This design was run with modified .lib files in place of the original ASAP7 PDK's. Gate delays, capacitances and power were changed (see the excerpt below), so these are not the results of the original ASAP7. The PDK's .lef, .gds and wire RC files are unchanged.

### src/rtl/image_link_ctrl.sv
`default_nettype none
// ============================================================================
// Module      : image_link_ctrl
// Description : Streams one image frame (IMG_W x IMG_H pixels, CHANNELS bytes
//               per pixel) byte by byte into a memory-mapped UART transmitter,
//               then reads RESULT_BYTES prediction bytes back from the UART
//               receiver. All bus traffic is Avalon-MM style master accesses
//               gated by avm_waitrequest; every byte access is preceded by a
//               status poll.
// Ports       : avm_clk / avm_rst      - clock, asynchronous active-high reset
//               avm_address/read/write/writedata, avm_readdata/waitrequest
//                                      - Avalon-MM master toward the UART
//               i_start / i_abort      - begin frame pulse / abandon frame
//               i_byte, i_byte_valid, o_byte_ready
//                                      - image byte source handshake
//               o_result, o_result_valid, o_result_idx
//                                      - received prediction bytes
//               o_busy, o_done, o_state - frame status
// Revision    : 1.0 - initial release
// ============================================================================
module image_link_ctrl #(
    parameter int IMG_W        = 640,
    parameter int IMG_H        = 480,
    parameter int CHANNELS     = 3,
    parameter int RESULT_BYTES = 124,
    localparam int c_idx_w     = (RESULT_BYTES > 1) ? $clog2(RESULT_BYTES) : 1
) (
    input  logic               avm_clk,
    input  logic               avm_rst,
    output logic [4:0]         avm_address,
    output logic               avm_read,
    input  logic [31:0]        avm_readdata,
    output logic               avm_write,
    output logic [31:0]        avm_writedata,
    input  logic               avm_waitrequest,
    input  logic               i_start,
    input  logic               i_abort,
    input  logic [7:0]         i_byte,
    input  logic               i_byte_valid,
    output logic               o_byte_ready,
    output logic [7:0]         o_result,
    output logic               o_result_valid,
    output logic [c_idx_w-1:0] o_result_idx,
    output logic               o_busy,
    output logic               o_done,
    output logic [2:0]         o_state
);

    localparam int c_ch_w = (CHANNELS > 1) ? $clog2(CHANNELS) : 1;
    localparam int c_h_w  = (IMG_W > 1)    ? $clog2(IMG_W)    : 1;
    localparam int c_v_w  = (IMG_H > 1)    ? $clog2(IMG_H)    : 1;

    localparam logic [c_ch_w-1:0]  c_ch_last  = c_ch_w'(CHANNELS - 1);
    localparam logic [c_h_w-1:0]   c_h_last   = c_h_w'(IMG_W - 1);
    localparam logic [c_v_w-1:0]   c_v_last   = c_v_w'(IMG_H - 1);
    localparam logic [c_idx_w-1:0] c_res_last = c_idx_w'(RESULT_BYTES - 1);

    localparam logic [4:0] c_addr_rx   = 5'd0;
    localparam logic [4:0] c_addr_tx   = 5'd4;
    localparam logic [4:0] c_addr_stat = 5'd8;

    localparam int c_bit_tx_rdy = 6;
    localparam int c_bit_rx_rdy = 7;

    typedef enum logic [2:0] {
        IDLE     = 3'd0,
        TX_POLL  = 3'd1,
        TX_WRITE = 3'd2,
        RX_POLL  = 3'd3,
        RX_READ  = 3'd4,
        DONE     = 3'd5
    } state_t;

    state_t             r_state;
    logic [c_ch_w-1:0]  r_ch;
    logic [c_h_w-1:0]   r_h;
    logic [c_v_w-1:0]   r_v;
    logic [c_idx_w-1:0] r_res;

    logic w_last_px;
    logic w_abort_take;
    logic w_unused;

    assign w_last_px = (r_ch == c_ch_last) && (r_h == c_h_last) && (r_v == c_v_last);

    // An abort is honoured only where no access is outstanding (IDLE/DONE) or
    // on the cycle that completes the outstanding access, so the bus never
    // sees a strobe withdrawn while stalled.
    assign w_abort_take = i_abort &&
                          ((r_state == IDLE) || (r_state == DONE) || !avm_waitrequest);

    assign o_busy  = (r_state != IDLE);
    assign o_state = r_state;

    // Only the low byte of the UART registers carries information.
    assign w_unused = ^avm_readdata[31:8];

    always_ff @(posedge avm_clk or posedge avm_rst) begin
        if (avm_rst) begin
            r_state        <= IDLE;
            avm_read       <= 1'b0;
            avm_write      <= 1'b0;
            avm_address    <= c_addr_stat;
            avm_writedata  <= 32'd0;
            o_byte_ready   <= 1'b0;
            o_result_valid <= 1'b0;
            o_done         <= 1'b0;
            o_result       <= 8'd0;
            o_result_idx   <= '0;
            r_ch           <= '0;
            r_h            <= '0;
            r_v            <= '0;
            r_res          <= '0;
        end else begin
            // Single-cycle strobes default low.
            o_byte_ready   <= 1'b0;
            o_result_valid <= 1'b0;
            o_done         <= 1'b0;

            if (w_abort_take) begin
                r_state     <= IDLE;
                avm_read    <= 1'b0;
                avm_write   <= 1'b0;
                avm_address <= c_addr_stat;
                r_ch        <= '0;
                r_h         <= '0;
                r_v         <= '0;
                r_res       <= '0;
            end else begin
                case (r_state)
                    IDLE: begin
                        avm_read  <= 1'b0;
                        avm_write <= 1'b0;
                        if (i_start) begin
                            r_ch        <= '0;
                            r_h         <= '0;
                            r_v         <= '0;
                            r_res       <= '0;
                            avm_address <= c_addr_stat;
                            avm_read    <= 1'b1;
                            r_state     <= TX_POLL;
                        end
                    end

                    TX_POLL: begin
                        // Without a ready transmitter and a byte on hand, the
                        // status read stays asserted: back-to-back polls.
                        if (!avm_waitrequest && avm_readdata[c_bit_tx_rdy] && i_byte_valid) begin
                            o_byte_ready  <= 1'b1;
                            avm_writedata <= {24'd0, i_byte};
                            avm_read      <= 1'b0;
                            avm_write     <= 1'b1;
                            avm_address   <= c_addr_tx;
                            r_state       <= TX_WRITE;
                        end
                    end

                    TX_WRITE: begin
                        if (!avm_waitrequest) begin
                            avm_write   <= 1'b0;
                            avm_read    <= 1'b1;
                            avm_address <= c_addr_stat;
                            // channel is the innermost counter, then h, then v
                            if (r_ch == c_ch_last) begin
                                r_ch <= '0;
                                if (r_h == c_h_last) begin
                                    r_h <= '0;
                                    if (r_v == c_v_last) begin
                                        r_v <= '0;
                                    end else begin
                                        r_v <= r_v + 1'b1;
                                    end
                                end else begin
                                    r_h <= r_h + 1'b1;
                                end
                            end else begin
                                r_ch <= r_ch + 1'b1;
                            end
                            r_state <= w_last_px ? RX_POLL : TX_POLL;
                        end
                    end

                    RX_POLL: begin
                        if (!avm_waitrequest && avm_readdata[c_bit_rx_rdy]) begin
                            avm_address <= c_addr_rx;
                            r_state     <= RX_READ;
                        end
                    end

                    RX_READ: begin
                        if (!avm_waitrequest) begin
                            o_result       <= avm_readdata[7:0];
                            o_result_idx   <= r_res;
                            o_result_valid <= 1'b1;
                            avm_address    <= c_addr_stat;
                            if (r_res == c_res_last) begin
                                r_res    <= '0;
                                avm_read <= 1'b0;
                                o_done   <= 1'b1;
                                r_state  <= DONE;
                            end else begin
                                r_res   <= r_res + 1'b1;
                                r_state <= RX_POLL;
                            end
                        end
                    end

                    DONE: begin
                        r_state <= IDLE;
                    end

                    default: begin
                        r_state   <= IDLE;
                        avm_read  <= 1'b0;
                        avm_write <= 1'b0;
                    end
                endcase
            end
        end
    end

endmodule
`default_nettype wire

### config.mk
export PLATFORM = asap7
export DESIGN_NAME = image_link_ctrl
export DESIGN_NICKNAME = d
export VERILOG_FILES = /design/src/rtl/image_link_ctrl.sv
export SDC_FILE = /design/constraint.sdc
export NUM_CORES = 1
export LEC_CHECK = 0
export ABC_AREA = 1
export BUFFER_PORTS_ARGS = -buffer_cell BUFx2_ASAP7_75t_R
export CAP_MARGIN = 20
export CORE_ASPECT_RATIO = 2
export CORE_MARGIN = 2
export CORE_UTILIZATION = 55
export CORNER = WC
export DETAILED_ROUTE_END_ITERATION = 7
export PLACE_DENSITY = 0.82
export SLEW_MARGIN = 20
export SYNTH_ARGS = -nofsm -noshare
export SYNTH_HDL_FRONTEND = slang
export SYNTH_SLANG_ARGS = --single-unit
export WC_NLDM_LIB_FILES = /design/modified/asap7sc7p5t_AO_RVT_SS_nldm_211120.lib /design/modified/asap7sc7p5t_INVBUF_RVT_SS_nldm_220122.lib /design/modified/asap7sc7p5t_OA_RVT_SS_nldm_211120.lib /design/modified/asap7sc7p5t_SIMPLE_RVT_SS_nldm_211120.lib /design/modified/asap7sc7p5t_SEQ_RVT_SS_nldm_220123.lib
### constraint.sdc
# times in ps, capacitances in fF
create_clock -name avm_clk -period 930 [get_ports avm_clk]
set_input_delay 46.5 -clock avm_clk [delete_from_list [all_inputs] [get_ports avm_clk]]
set_output_delay 46.5 -clock avm_clk [all_outputs]
set_load 10 [all_outputs]
### asap7_excerpts/config.mk
# Some lines of asap7/config.mk
# A value set with ?= is a default, which the design's own settings replace.
export DONT_USE_CELLS          = *x1p*_ASAP7* *xp*_ASAP7*
export DONT_USE_CELLS          += SDF* ICG*
export MIN_ROUTING_LAYER       ?= M2
export MIN_CLK_ROUTING_LAYER   ?= M4
export MAX_ROUTING_LAYER       ?= M7
### asap7_excerpts/tech.lef
# Some lines of asap7/lef/asap7_tech_1x_201209.lef
LAYER M2
  TYPE ROUTING ;
  DIRECTION HORIZONTAL ;
  WIDTH 0.018 ;
  PITCH 0.045 0.036 ;
END M2
LAYER M3
  TYPE ROUTING ;
  DIRECTION VERTICAL ;
  PITCH 0.036 ;
  WIDTH 0.018 ;
END M3
LAYER M4
  TYPE ROUTING ;
  DIRECTION HORIZONTAL ;
  PITCH 0.048 ;
  WIDTH 0.024 ;
END M4
LAYER M5
  TYPE ROUTING ;
  DIRECTION VERTICAL ;
  PITCH 0.048 ;
  WIDTH 0.024 ;
END M5
LAYER M6
  TYPE ROUTING ;
  DIRECTION HORIZONTAL ;
  PITCH 0.064 ;
  WIDTH 0.032 ;
END M6
LAYER M7
  TYPE ROUTING ;
  DIRECTION VERTICAL ;
  PITCH 0.064 ;
  WIDTH 0.032 ;
  TYPE ROUTING ;
  DIRECTION VERTICAL ;
END M7
# Some lines of asap7/lef/asap7sc7p5t_28_R_1x_220121a.lef
SITE asap7sc7p5t
  CLASS CORE ;
  SIZE 0.054 BY 0.270 ;
END asap7sc7p5t
### asap7_excerpts/setRC.tcl
# Some lines of asap7/setRC.tcl
# kohm/um and fF/um, for estimates until the routed wires are extracted.
set_layer_rc -layer M2 -resistance 4.62311E-02 -capacitance 1.84542E-01
set_layer_rc -layer M3 -resistance 3.63251E-02 -capacitance 1.53955E-01
set_layer_rc -layer M4 -resistance 2.03083E-02 -capacitance 1.89434E-01
set_layer_rc -layer M5 -resistance 1.93005E-02 -capacitance 1.71593E-01
set_layer_rc -layer M6 -resistance 1.18619E-02 -capacitance 1.76146E-01
set_layer_rc -layer M7 -resistance 1.25311E-02 -capacitance 1.47030E-01
set_wire_rc -signal -resistance 3.23151E-02 -capacitance 1.73323E-01
set_wire_rc -clock -resistance 5.13971E-02 -capacitance 1.44549E-01
### asap7_excerpts/modified/cells.lib
/* Modified .lib (not the original ASAP7 values) */
/* Excerpt of the modified library that the flow read. It holds, for a selection of cell families,
   the type with the most instances after synthesis. It also covers part of the worst setup path
   after synthesis. Delay tables are given for some arcs of that path, cut to the rows and columns
   near its slews and loads. Further tables are examples, with their first few index points only.
   All files have the units and conditions of the first. Other cells, attributes and tables are
   omitted. */
/* /design/modified/asap7sc7p5t_AO_RVT_SS_nldm_211120.lib (modified) */
library (asap7sc7p5t_AO_RVT_SS_nldm_211120) {
  delay_model : table_lookup;
  capacitive_load_unit (1,ff);
  leakage_power_unit : "1pW";
  time_unit : "1ps";
  voltage_unit : "1V";
  nom_voltage : 0.63;
  lu_table_template (delay_template_7x7_x1) {
    variable_1 : input_net_transition;
    variable_2 : total_output_net_capacitance;
  }
  cell (AO21x1_ASAP7_75t_R) {
    area : 0.08748;
    leakage_power () {
      value : 2872.03;
    }
    pin (Y) {
      direction : output;
      function : "(A1 * A2) + (B)";
      timing () {
        related_pin : "A1";
        timing_sense : positive_unate;
        timing_type : combinational;
        cell_rise (delay_template_7x7_x1) {
          index_1 ("5, 10");
          index_2 ("0.72, 1.44, 2.88");
          values ( \
            "31.6442, 38.3779, 50.7839", \
            "33.2636, 40.0012, 52.4055" \
          );
        }
      }
    }
    pin (A1) {
      direction : input;
      capacitance : 0.576247;
      rise_capacitance : 0.576247;
      fall_capacitance : 0.567907;
    }
    pin (A2) {
      direction : input;
      capacitance : 0.591642;
      rise_capacitance : 0.591376;
      fall_capacitance : 0.591642;
    }
    pin (B) {
      direction : input;
      capacitance : 0.592638;
      rise_capacitance : 0.588382;
      fall_capacitance : 0.592638;
    }
  }
}
/* /design/modified/asap7sc7p5t_INVBUF_RVT_SS_nldm_220122.lib (modified) */
library (asap7sc7p5t_INVBUF_RVT_SS_nldm_211120) {
  lu_table_template (delay_template_7x7_x1) {
    variable_1 : input_net_transition;
    variable_2 : total_output_net_capacitance;
  }
  cell (BUFx12f_ASAP7_75t_R) {
    area : 0.26244;
    pin (Y) {
      direction : output;
      function : "A";
      timing () {
        related_pin : "A";
        timing_sense : positive_unate;
        timing_type : combinational;
        cell_fall (delay_template_7x7_x1) {
          index_1 ("20, 40");
          index_2 ("5.76, 11.52");
          values ( \
            "22.0851, 24.7305", \
            "27.288, 29.9941" \
          );
        }
      }
    }
    pin (A) {
      direction : input;
      capacitance : 2.26282;
      rise_capacitance : 2.26282;
      fall_capacitance : 2.26181;
    }
  }
  cell (BUFx2_ASAP7_75t_R) {
    area : 0.0729;
    leakage_power () {
      value : 2696.84;
    }
    pin (Y) {
      direction : output;
      function : "A";
    }
    pin (A) {
      direction : input;
      capacitance : 0.52676;
      rise_capacitance : 0.52676;
      fall_capacitance : 0.52663;
    }
  }
  cell (INVx1_ASAP7_75t_R) {
    area : 0.04374;
    leakage_power () {
      value : 855.661;
    }
    pin (Y) {
      direction : output;
      function : "!A";
      timing () {
        related_pin : "A";
        timing_sense : negative_unate;
        timing_type : combinational;
        cell_rise (delay_template_7x7_x1) {
          index_1 ("5, 10, 20");
          index_2 ("0.72, 1.44, 2.88");
          values ( \
            "9.43923, 13.8921, 22.6848", \
            "11.1202, 15.6038, 24.4065", \
            "14.4495, 19.0274, 27.8498" \
          );
        }
      }
    }
    pin (A) {
      direction : input;
      capacitance : 0.509314;
      rise_capacitance : 0.509314;
      fall_capacitance : 0.508739;
    }
  }
}
/* /design/modified/asap7sc7p5t_OA_RVT_SS_nldm_211120.lib (modified) */
library (asap7sc7p5t_OA_RVT_SS_nldm_211120) {
  lu_table_template (delay_template_7x7_x1) {
    variable_1 : input_net_transition;
    variable_2 : total_output_net_capacitance;
  }
  cell (OAI21x1_ASAP7_75t_R) {
    area : 0.11664;
    leakage_power () {
      value : 3016.55;
    }
    pin (Y) {
      direction : output;
      function : "(!A1 * !A2) + (!B)";
      timing () {
        related_pin : "A2";
        timing_sense : negative_unate;
        timing_type : combinational;
        cell_rise (delay_template_7x7_x1) {
          index_1 ("20, 40, 80");
          index_2 ("5.76, 11.52, 23.04");
          values ( \
            "48.5322, 83.2036, 152.324", \
            "53.3365, 88.0298, 157.13", \
            "63.0182, 97.7616, 166.874" \
          );
        }
      }
    }
    pin (A1) {
      direction : input;
      capacitance : 1.12078;
      rise_capacitance : 1.12078;
      fall_capacitance : 1.11014;
    }
    pin (A2) {
      direction : input;
      capacitance : 0.95306;
      rise_capacitance : 0.95306;
      fall_capacitance : 0.951024;
    }
    pin (B) {
      direction : input;
      capacitance : 1.27264;
      rise_capacitance : 1.27164;
      fall_capacitance : 1.27264;
    }
  }
}
/* /design/modified/asap7sc7p5t_SIMPLE_RVT_SS_nldm_211120.lib (modified) */
library (asap7sc7p5t_SIMPLE_RVT_SS_nldm_211120) {
  lu_table_template (delay_template_7x7_x1) {
    variable_1 : input_net_transition;
    variable_2 : total_output_net_capacitance;
  }
  power_lut_template (power_template_7x7_x1) {
    variable_1 : input_transition_time;
    variable_2 : total_output_net_capacitance;
  }
  cell (AND3x1_ASAP7_75t_R) {
    area : 0.08748;
    leakage_power () {
      value : 3452.86;
    }
    pin (Y) {
      direction : output;
      function : "(A * B * C)";
      timing () {
        related_pin : "A";
        timing_sense : positive_unate;
        timing_type : combinational;
        cell_rise (delay_template_7x7_x1) {
          index_1 ("5, 10");
          index_2 ("0.72, 1.44");
          values ( \
            "29.4503, 34.8078", \
            "30.562, 35.8879" \
          );
        }
      }
    }
    pin (A) {
      direction : input;
      capacitance : 0.438934;
      rise_capacitance : 0.437637;
      fall_capacitance : 0.438934;
    }
    pin (B) {
      direction : input;
      capacitance : 0.408906;
      rise_capacitance : 0.408906;
      fall_capacitance : 0.401587;
    }
    pin (C) {
      direction : input;
      capacitance : 0.408274;
      rise_capacitance : 0.408274;
      fall_capacitance : 0.399541;
    }
  }
  cell (NAND2x1_ASAP7_75t_R) {
    area : 0.08748;
    leakage_power () {
      value : 2478.36;
    }
    pin (Y) {
      direction : output;
      function : "(!A) + (!B)";
      internal_power () {
        related_pin : "B";
        rise_power (power_template_7x7_x1) {
          index_1 ("5, 10");
          index_2 ("0.72, 1.44");
          values ( \
            "0.150189, 0.154887", \
            "0.144021, 0.149903" \
          );
        }
      }
    }
    pin (A) {
      direction : input;
      capacitance : 0.684425;
      rise_capacitance : 0.684425;
      fall_capacitance : 0.660391;
    }
    pin (B) {
      direction : input;
      capacitance : 0.684089;
      rise_capacitance : 0.68402;
      fall_capacitance : 0.684089;
    }
  }
  cell (NAND2x2_ASAP7_75t_R) {
    area : 0.1458;
    pin (Y) {
      direction : output;
      function : "(!A) + (!B)";
      timing () {
        related_pin : "B";
        timing_sense : negative_unate;
        timing_type : combinational;
        cell_fall (delay_template_7x7_x1) {
          index_1 ("40, 80, 160");
          index_2 ("1.44, 2.88, 5.76");
          values ( \
            "15.3006, 19.661, 26.4394", \
            "19.5973, 25.6262, 34.8993", \
            "24.6353, 32.922, 45.9127" \
          );
        }
      }
    }
    pin (A) {
      direction : input;
      capacitance : 1.3255;
      rise_capacitance : 1.3255;
      fall_capacitance : 1.28044;
    }
    pin (B) {
      direction : input;
      capacitance : 1.4141;
      rise_capacitance : 1.4141;
      fall_capacitance : 1.41239;
    }
  }
  cell (NAND3x2_ASAP7_75t_R) {
    area : 0.2916;
    pin (Y) {
      direction : output;
      function : "(!A) + (!B) + (!C)";
      timing () {
        related_pin : "A";
        timing_sense : negative_unate;
        timing_type : combinational;
        cell_rise (delay_template_7x7_x1) {
          index_1 ("20, 40, 80");
          index_2 ("2.88, 5.76, 11.52, 23.04, 46.08");
          values ( \
            "21.3636, 29.7272, 46.0206, 78.0555, 141.801", \
            "27.4282, 35.7207, 52.1747, 84.1034, 147.785", \
            "36.5368, 47.6047, 64.6907, 96.5109, 160.625" \
          );
        }
      }
    }
    pin (A) {
      direction : input;
      capacitance : 1.82576;
      rise_capacitance : 1.8235;
      fall_capacitance : 1.82576;
    }
    pin (B) {
      direction : input;
      capacitance : 1.78286;
      rise_capacitance : 1.78286;
      fall_capacitance : 1.71851;
    }
    pin (C) {
      direction : input;
      capacitance : 1.63264;
      rise_capacitance : 1.63264;
      fall_capacitance : 1.55661;
    }
  }
  cell (NOR2x1_ASAP7_75t_R) {
    area : 0.08748;
    leakage_power () {
      value : 1907.07;
    }
    pin (Y) {
      direction : output;
      function : "(!A * !B)";
      internal_power () {
        related_pin : "B";
        rise_power (power_template_7x7_x1) {
          index_1 ("5, 10");
          index_2 ("0.72, 1.44, 2.88");
          values ( \
            "0.116391, 0.118085, 0.119015", \
            "0.11327, 0.115302, 0.117002" \
          );
        }
      }
    }
    pin (A) {
      direction : input;
      capacitance : 0.996617;
      rise_capacitance : 0.967878;
      fall_capacitance : 0.996617;
    }
    pin (B) {
      direction : input;
      capacitance : 1.01299;
      rise_capacitance : 1.01299;
      fall_capacitance : 1.01117;
    }
  }
  cell (NOR2x2_ASAP7_75t_R) {
    area : 0.1458;
    pin (Y) {
      direction : output;
      function : "(!A * !B)";
      timing () {
        related_pin : "B";
        timing_sense : negative_unate;
        timing_type : combinational;
        cell_fall (delay_template_7x7_x1) {
          index_1 ("20, 40, 80");
          index_2 ("1.44, 2.88, 5.76");
          values ( \
            "10.9276, 13.597, 18.5893", \
            "14.5348, 18.1933, 23.8694", \
            "19.6463, 24.754, 32.5942" \
          );
        }
      }
    }
    pin (A) {
      direction : input;
      capacitance : 1.91874;
      rise_capacitance : 1.86405;
      fall_capacitance : 1.91874;
    }
    pin (B) {
      direction : input;
      capacitance : 2.04285;
      rise_capacitance : 2.04285;
      fall_capacitance : 2.04018;
    }
  }
  cell (OR3x1_ASAP7_75t_R) {
    area : 0.08748;
    leakage_power () {
      value : 1826.64;
    }
    pin (Y) {
      direction : output;
      function : "(A) + (B) + (C)";
      timing () {
        related_pin : "A";
        timing_sense : positive_unate;
        timing_type : combinational;
        cell_rise (delay_template_7x7_x1) {
          index_1 ("5, 10");
          index_2 ("0.72, 1.44");
          values ( \
            "24.641, 30.8835", \
            "26.8749, 33.148" \
          );
        }
      }
    }
    pin (A) {
      direction : input;
      capacitance : 0.576638;
      rise_capacitance : 0.576638;
      fall_capacitance : 0.575861;
    }
    pin (B) {
      direction : input;
      capacitance : 0.536448;
      rise_capacitance : 0.529524;
      fall_capacitance : 0.536448;
    }
    pin (C) {
      direction : input;
      capacitance : 0.536995;
      rise_capacitance : 0.527614;
      fall_capacitance : 0.536995;
    }
  }
  cell (TIEHIx1_ASAP7_75t_R) {
    area : 0.04374;
    leakage_power () {
      value : 2.67459;
    }
    pin (H) {
      direction : output;
      function : "1";
    }
  }
  cell (XOR2x2_ASAP7_75t_R) {
    area : 0.16038;
    leakage_power () {
      value : 7142.62;
    }
    pin (Y) {
      direction : output;
      function : "(A * !B) + (!A * B)";
      timing () {
        related_pin : "A";
        timing_sense : positive_unate;
        timing_type : combinational;
        when : "!B";
        cell_rise (delay_template_7x7_x1) {
          index_1 ("5, 10");
          index_2 ("1.44, 2.88");
          values ( \
            "24.2974, 28.7884", \
            "25.3688, 29.8502" \
          );
        }
      }
    }
    pin (A) {
      direction : input;
      capacitance : 0.728639;
      rise_capacitance : 0.673816;
      fall_capacitance : 0.728639;
    }
    pin (B) {
      direction : input;
      capacitance : 0.774994;
      rise_capacitance : 0.774994;
      fall_capacitance : 0.768111;
    }
  }
}
/* /design/modified/asap7sc7p5t_SEQ_RVT_SS_nldm_220123.lib (modified) */
library (asap7sc7p5t_SEQ_RVT_SS_nldm_220123) {
  lu_table_template (delay_template_7x7) {
    variable_1 : input_net_transition;
    variable_2 : total_output_net_capacitance;
  }
  power_lut_template (passive_power_template_7x1) {
    variable_1 : input_transition_time;
  }
  cell (DFFASRHQNx1_ASAP7_75t_R) {
    area : 0.37908;
    leakage_power () {
      value : 7808.56;
    }
    pin (QN) {
      direction : output;
      function : "IQN";
      timing () {
        related_pin : "CLK";
        timing_sense : non_unate;
        timing_type : rising_edge;
        cell_fall (delay_template_7x7) {
          index_1 ("5, 10");
          index_2 ("2.88, 5.76, 11.52");
          values ( \
            "104.933, 125.688, 158.681", \
            "106.808, 127.549, 160.578" \
          );
        }
      }
    }
    pin (CLK) {
      direction : input;
      capacitance : 0.425302;
      rise_capacitance : 0.425302;
      fall_capacitance : 0.424728;
      internal_power () {
        when : "(!D * !RESETN * !SETN * !QN)";
        rise_power (passive_power_template_7x1) {
          index_1 ("5, 10, 20");
          values ( \
            "0.214391, 0.212803, 0.210288" \
          );
        }
      }
    }
    pin (D) {
      direction : input;
      capacitance : 0.517255;
      rise_capacitance : 0.517255;
      fall_capacitance : 0.511259;
    }
    pin (RESETN) {
      direction : input;
      capacitance : 0.689944;
      rise_capacitance : 0.689944;
      fall_capacitance : 0.687045;
    }
    pin (SETN) {
      direction : input;
      capacitance : 1.00588;
      rise_capacitance : 1.00588;
      fall_capacitance : 1.00538;
    }
    ff (IQN,IQNN) {
      clear : "!SETN";
      clocked_on : "CLK";
      next_state : "!D";
      preset : "!RESETN";
    }
  }
}
# results with the modified .lib
* Word level (Yosys, flattened, before mapping) *
Index checks and enable logic that the tools add are counted.

word-level totals
  output and inout port bits = 61
  register bits = 64

cells by class
  $add $sub $neg = 4
  equal/unequal tests = 20
  bitwise operators = 2
  reductions and logical operators = 27
  muxes and demuxes = 59

operator list
  operator               number
  $mux 9                 6
  $mux 10                5
  $mux 7                 4
  $mux 5                 5
  $ne 3x3->1 const B     8
  $mux 3                 7
  $pmux 10 s2            1
  $pmux 5 s4             1
  $reduce_and 5->1       4
  $mux 1                 19
  $pmux 9 s2             1
  $pmux 3 s5             1
  $reduce_and 3->1       5
  $pmux 7 s2             1
  $add 10x1->10 const B  1
  $eq 10x10->1 const B   1
  $mux 2                 5
  $add 9x1->9 const B    1
  $eq 9x9->1 const B     1
  $reduce_bool 3->1      3
  $add 7x1->7 const B    1
  $eq 7x7->1 const B     1
  $eq 3x2->1 const B     2
  $eq 3x3->1 const B     2
  other kinds (17)       26

* Longest topological paths before layout *
  depth after elaboration = 7
  gate-level depth with buffers = 13

* Worst setup path after synthesis *
OpenSTA, ideal clock, no wires.

  kind = register -> register
  start = reg r_state[2], in the netlist o_state[2]
  end = reg r_v[1]
  cell stages (with the launch flop) = 11
  setup slack = 457.6 ps
  buffers on the path = 1
  arrival = 437.7 ps
  data required time = 895.3 ps
  cells stage by stage = DFFASRHQNx1 > NAND3x2 > NAND2x2 > OAI21x1 > NAND2x2 > NAND3x2 > NOR2x2 > BUFx12f > NAND2x2 > NAND2x1 > NAND2x2

on the way
  longest elaborated chain between the ends = 6
  elaborated cells between the ends (all ways) = 14
  those cells by class = eq/ne (6); mux (2); reduce/logical (6)

ends and longest elaborated chain
  element                                                    line     text
  start, declared                                            74       state_t r_state;
  start signal, assigned                                     179      r_state <= w_last_px ? RX_POLL : TX_POLL;
  $eq 3x3->1 or $logic_not 3->1 (tied branches)              90, 130
  $logic_or 1x1->1 (2 in a row)                              90       ((r_state == IDLE) || (r_state == DONE) || !avm_waitrequest);
  $logic_and 1x1->1                                          89       assign w_abort_take = i_abort &&
  $ne 3x3->1 (no line) or $reduce_bool 3->1 (tied branches)  -
  $reduce_and 5->1 (no line)                                 -
  end signal, assigned                                       171      r_v <= r_v + 1'b1;
  end, declared                                              77       logic [c_v_w-1:0] r_v;

Parallel ways exist; a longest one is shown, timed or not.
A chain may end at the register's enable or synchronous reset.

* Final worst setup path *
  start = reg r_state[0], in the netlist o_state[0]
  end = reg r_v[6]

Same word-level chain as after synthesis.

* Use of the excerpt's cells after synthesis *
instances and area
  library cell                   number  area (um^2)
  INVx1                          73      3.193
  NAND2x1                        72      6.299
  NOR2x1                         63      5.511
  DFFASRHQNx1                    61      23.124
  BUFx2                          29      2.114
  AO21x1                         24      2.100
  OAI21x1                        22      2.566
  XOR2x2                         15      2.406
  NAND2x2                        15      2.187
  AND3x1                         10      0.875
  NOR2x2                         4       0.583
  NAND3x2                        2       0.583
  BUFx12f                        1       0.262
  OR3x1                          1       0.087
  TIEHIx1                        1       0.044
  types not in the excerpt (12)  52      7.246
  all cells                      445     59.180

* Slew, load and delay along the worst setup path after synthesis *
OpenSTA, ideal clock, no wires.

start of the path
  kind = register -> register
  launch clock arrival = 0.0 ps

arcs
  library cell  arc        transitions   slew at the input (ps)  fanout  load capacitance (fF)  arc delay (ps)
  DFFASRHQNx1   CLK -> QN  rise -> fall  0.0                     5       4.87                   117.4
  NAND3x2       A -> Y     fall -> rise  79.5                    3       12.43                  67.0
  NAND2x2       B -> Y     rise -> fall  98.1                    2       1.96                   23.1
  OAI21x1       A2 -> Y    fall -> rise  27.6                    9       8.51                   66.9
  NAND2x2       B -> Y     rise -> fall  124.2                   1       1.83                   24.3
  NAND3x2       A -> Y     fall -> rise  30.5                    6       6.08                   33.8
  NOR2x2        B -> Y     rise -> fall  55.2                    2       2.87                   20.7
  BUFx12f       A -> Y     fall -> fall  20.2                    10      9.65                   23.9
  NAND2x2       B -> Y     fall -> rise  12.4                    9       6.16                   26.4
  NAND2x1       B -> Y     rise -> fall  50.4                    1       1.41                   20.8
  NAND2x2       B -> Y     fall -> rise  23.3                    1       0.52                   13.2

at the end point
  arrival = 437.7 ps
  data required time = 895.3 ps
  setup slack = 457.6 ps

# results with the modified .lib
==> flow_summary.json <==
{
  "cts_made_buffers": 9,
  "ys_ff_latch": 61,
  "synth_compound_gate_area_share": 0.08401,
  "final_core_utilization": 0.6638,
  "timing.max_slew.rel_slack": 0.4017,
  "post-cts-setup-buffer-count": 0,
  "max-clock-path-buffers": 2,
  "detailed_route_wire_length_per_cell_um": 1.571,
  "synth_comb_area_leader": "simple AND/OR/NAND/NOR gates",
  "crit_type": "reg -> reg",
  "floorplan.die_area_um2": 211.6,
  "routed_wl_um": 1054,
  "worst_pin_slew_ps": 191.5,
  "cts_tree": "done",
  "pwr_density_cell_nw_per_um2": 4159,
  "synth-xor-area-share": 0.05420,
  "max-vdd-ir-drop_uv": 1021,
  "floorplan.rows": 53,
  "1st_pass_router_iterations": 2,
  "synth-adder-area-share": 0,
  "synth_top_cells_by_area": "DFFASRHQNx1_ASAP7_75t_R, NAND2x1_ASAP7_75t_R, NOR2x1_ASAP7_75t_R, NAND3x1_ASAP7_75t_R, INVx1_ASAP7_75t_R",
  "m4WireLength_um": 69,
  "die-height_um": 18.67,
  "clk_root_buffer_cell": "BUFx4_ASAP7_75t_R",
  "post-route-drc-count": 0,
  "synth_area_per_cell_um2": 0.1330,
  "cts_resized": 0,
  "finalSetupViolCount": 0,
  "aggregate_global_route_resource_usage": 0.06192,
  "dpl.hpwl_um": 858.8,
  "final_common_cell": "INVx1_ASAP7_75t_R",
  "post-route-min-period_ps": 559.3,
  "wl_m2_um": 337,
  "fmax_ghz": 1.788,
  "area_of_the_placeable_core_um2": 103.5,
  "finish.net_count": 608,
  "ctsHoldBuffers": 1,
  "layout_stage_area_growth_over_the_synthesis_result_pct": 16.14,
  "cellLeakagePower_nw": 1152,
  "holdCritPathClass": "in -> reg",
  "setup_repair_after_global_routing_missed_its_margin": "no",
  "required_ps": 964,
  "clk_transition_reported_paths_ps": 23,
  "run_status": "completed",
  "arrival_ps": 593,
  "port_buffers": 55,
  "gp_routability_congestion": 0.5451,
  "cts.sink_count": 61,
  "routed_via_density": 5.487,
  "layout.cells.most_common_list": "INVx1_ASAP7_75t_R, NAND2x1_ASAP7_75t_R, NOR2x1_ASAP7_75t_R",
  "timing.critical_path.from_type": "register",
  "clock_skew_ps": 4.266,
  "globalRoute.totalOverflow": 0,
  "grt_start_max_net_pins": 32,
  "top_metal_layer_carrying_routed_signals": "M5",
  "antennaDiodeCount": 0,
  "post_synth_and_or_nand_nor_area_fraction": 0.3585,
  "ratio_of_cells_with_drive_above_1_in_the_final_layout": 0.2124,
  "die_width_um": 11.33,
  "floorplan.initialDensity": 0.5715,
  "worstSetupEndpointType": "register",
  "worstPathMaxFanout": 29,
  "route.m3.wl_um": 581,
  "proportion_of_register_bits_with_asynchronous_set_or_reset_after_synthesis": 1.000,
  "max_slew_violation_total_from_the_final_report": 0,
  "synthCells": 445,
  "yosysWarningCount": 1,
  "drt_iter0_markers": 122,
  "synth-seq-area-share": 0.3907,
  "synth.distinct_cells": 27,
  "worst_skew_pair.late_latency_ps": 65,
  "ctsHtreeMaxLevel": 3,
  "syn_area_um2": 59.18,
  "io-pin-count": 107,
  "ant_nets": 0,
  "top_cell_type_s_share_of_synthesized_area": 0.3907,
  "grt_first_pass_wirelength_um": 1691,
  "setup_tns_ps": 0,
  "synthFlopType": "DFFASRHQNx1_ASAP7_75t_R",
  "timing.final.crit_share": 0.6014,
  "n_fill_cell": 558,
  "max-cap-violations": 0,
  "routed-via-count": 3682,
  "vias_in_the_first_global_route": 3619,
  "synthDominantAreaCellType": "DFFASRHQNx1_ASAP7_75t_R",
  "final_hold_viol_count": 0
}
## cells by family (layout without fill, tap and decap cells)
group,Yosys count,in the layout
and+or+nand+nor,200,200
xor gates and xnor gates,20,20
other,2,88
DFF,61,61
AOI/OAI and AO/OA,49,49
buffers and inverters,113,147
## final timing paths
check / start / slack (ps) / cells after the start / end
worst max-delay path: o_state[0] / 371 / 9 / r_v[6]
worst max register to register: o_state[0] / 371 / 9 / r_v[6]
max in group asynchronous: avm_rst / 749 / 3 / r_res[2]
min in group asynchronous: avm_rst / 16 / 2 / avm_writedata[5]
worst min-delay path: i_byte[4] / 14 / 2 / avm_writedata[4]
worst min register to register: avm_address[2] / 83 / 1 / avm_address[2]
## cell type report
type	instances	area [µm²]	share of cell area
Inverter	76	3.397	0.04943
Multi-Input combinational cell	269	29.39	0.4277
Sequential cell	61	23.12	0.3364
Timing Repair Buffer	57	4.155	0.06046
Tie cell	88	3.849	0.05600
Clock buffer	13	1.677	0.02440
Clock inverter	1	0.04374	0.0006364
Tap cell	106	3.091	0.04497
## Yosys cell counts (2+ instances only)
master	number
AND2x2_ASAP7_75t_R	2
AND3x1_ASAP7_75t_R	10
AO21x1_ASAP7_75t_R	24
BUFx2_ASAP7_75t_R	29
BUFx3_ASAP7_75t_R	3
BUFx6f_ASAP7_75t_R	3
DFFASRHQNx1_ASAP7_75t_R	61
INVx1_ASAP7_75t_R	73
INVx2_ASAP7_75t_R	2
NAND2x1_ASAP7_75t_R	72
NAND2x2_ASAP7_75t_R	15
NAND3x1_ASAP7_75t_R	23
NAND3x2_ASAP7_75t_R	2
NOR2x1_ASAP7_75t_R	63
NOR2x2_ASAP7_75t_R	4
NOR3x1_ASAP7_75t_R	7
OA21x2_ASAP7_75t_R	3
OAI21x1_ASAP7_75t_R	22
XNOR2x2_ASAP7_75t_R	5
XOR2x2_ASAP7_75t_R	15
## routing by layer
metal	vias up	global-route usage
M1	1459	-
M2	1994	0.1117
M3	166	0.1400
M4	63	0.01823
M5	0	0.02909
M6	0	0
M7	-	0
## critical path, stage by stage (launching register included)
cell and delay, ps:
DFFASRHQNx1_ASAP7_75t_R 142, NAND3x2_ASAP7_75t_R 48, NAND2x2_ASAP7_75t_R 19, OAI21x1_ASAP7_75t_R 75, NAND2x2_ASAP7_75t_R 27, NAND3x2_ASAP7_75t_R 36
NOR2x2_ASAP7_75t_R 66, NAND2x2_ASAP7_75t_R 61, NAND2x1_ASAP7_75t_R 26, NAND2x2_ASAP7_75t_R 15
## per-stage QoR
stage | instances | power (mW) | setup WS, ps | area, µm² | hold WS [ps]
2_1_floorplan | 531 | 0.2261 | 457.6 | 62.94 | 35.91
3_3_place_gp | 656 | 0.2431 | 382.6 | 66.94 | 68.48
3_5_place_dp | 656 | 0.2448 | 378.5 | 66.94 | 68.97
4_1_cts | 671 | 0.2883 | 375.1 | 68.73 | 11.94
5_1_grt | 671 | 0.2965 | 350.5 | 68.73 | 8.809
6_report | 671 | 0.2858 | 370.7 | 68.73 | 13.67
## sequential cells by signal, indices dropped and copies added (netlist names)
signal          cells
o_byte_ready        1
avm_writedata       8
avm_address         2
o_done              1
o_result_valid      1
o_result_idx        7
r_h                10
avm_read            1
o_result            8
r_ch                2
o_state             3
r_res               7
r_v                 9
avm_write           1
## power by group
group / internal, mW / switching (mW) / total [mW] / leakage, nW
clock: 0.0235 / 0.0194 / 0.0429 / 43.2
combinational: 0.0366 / 0.122 / 0.159 / 852
sequential: 0.0713 / 0.0124 / 0.0839 / 257
Note: power is estimated with default switching activity, not from simulation.
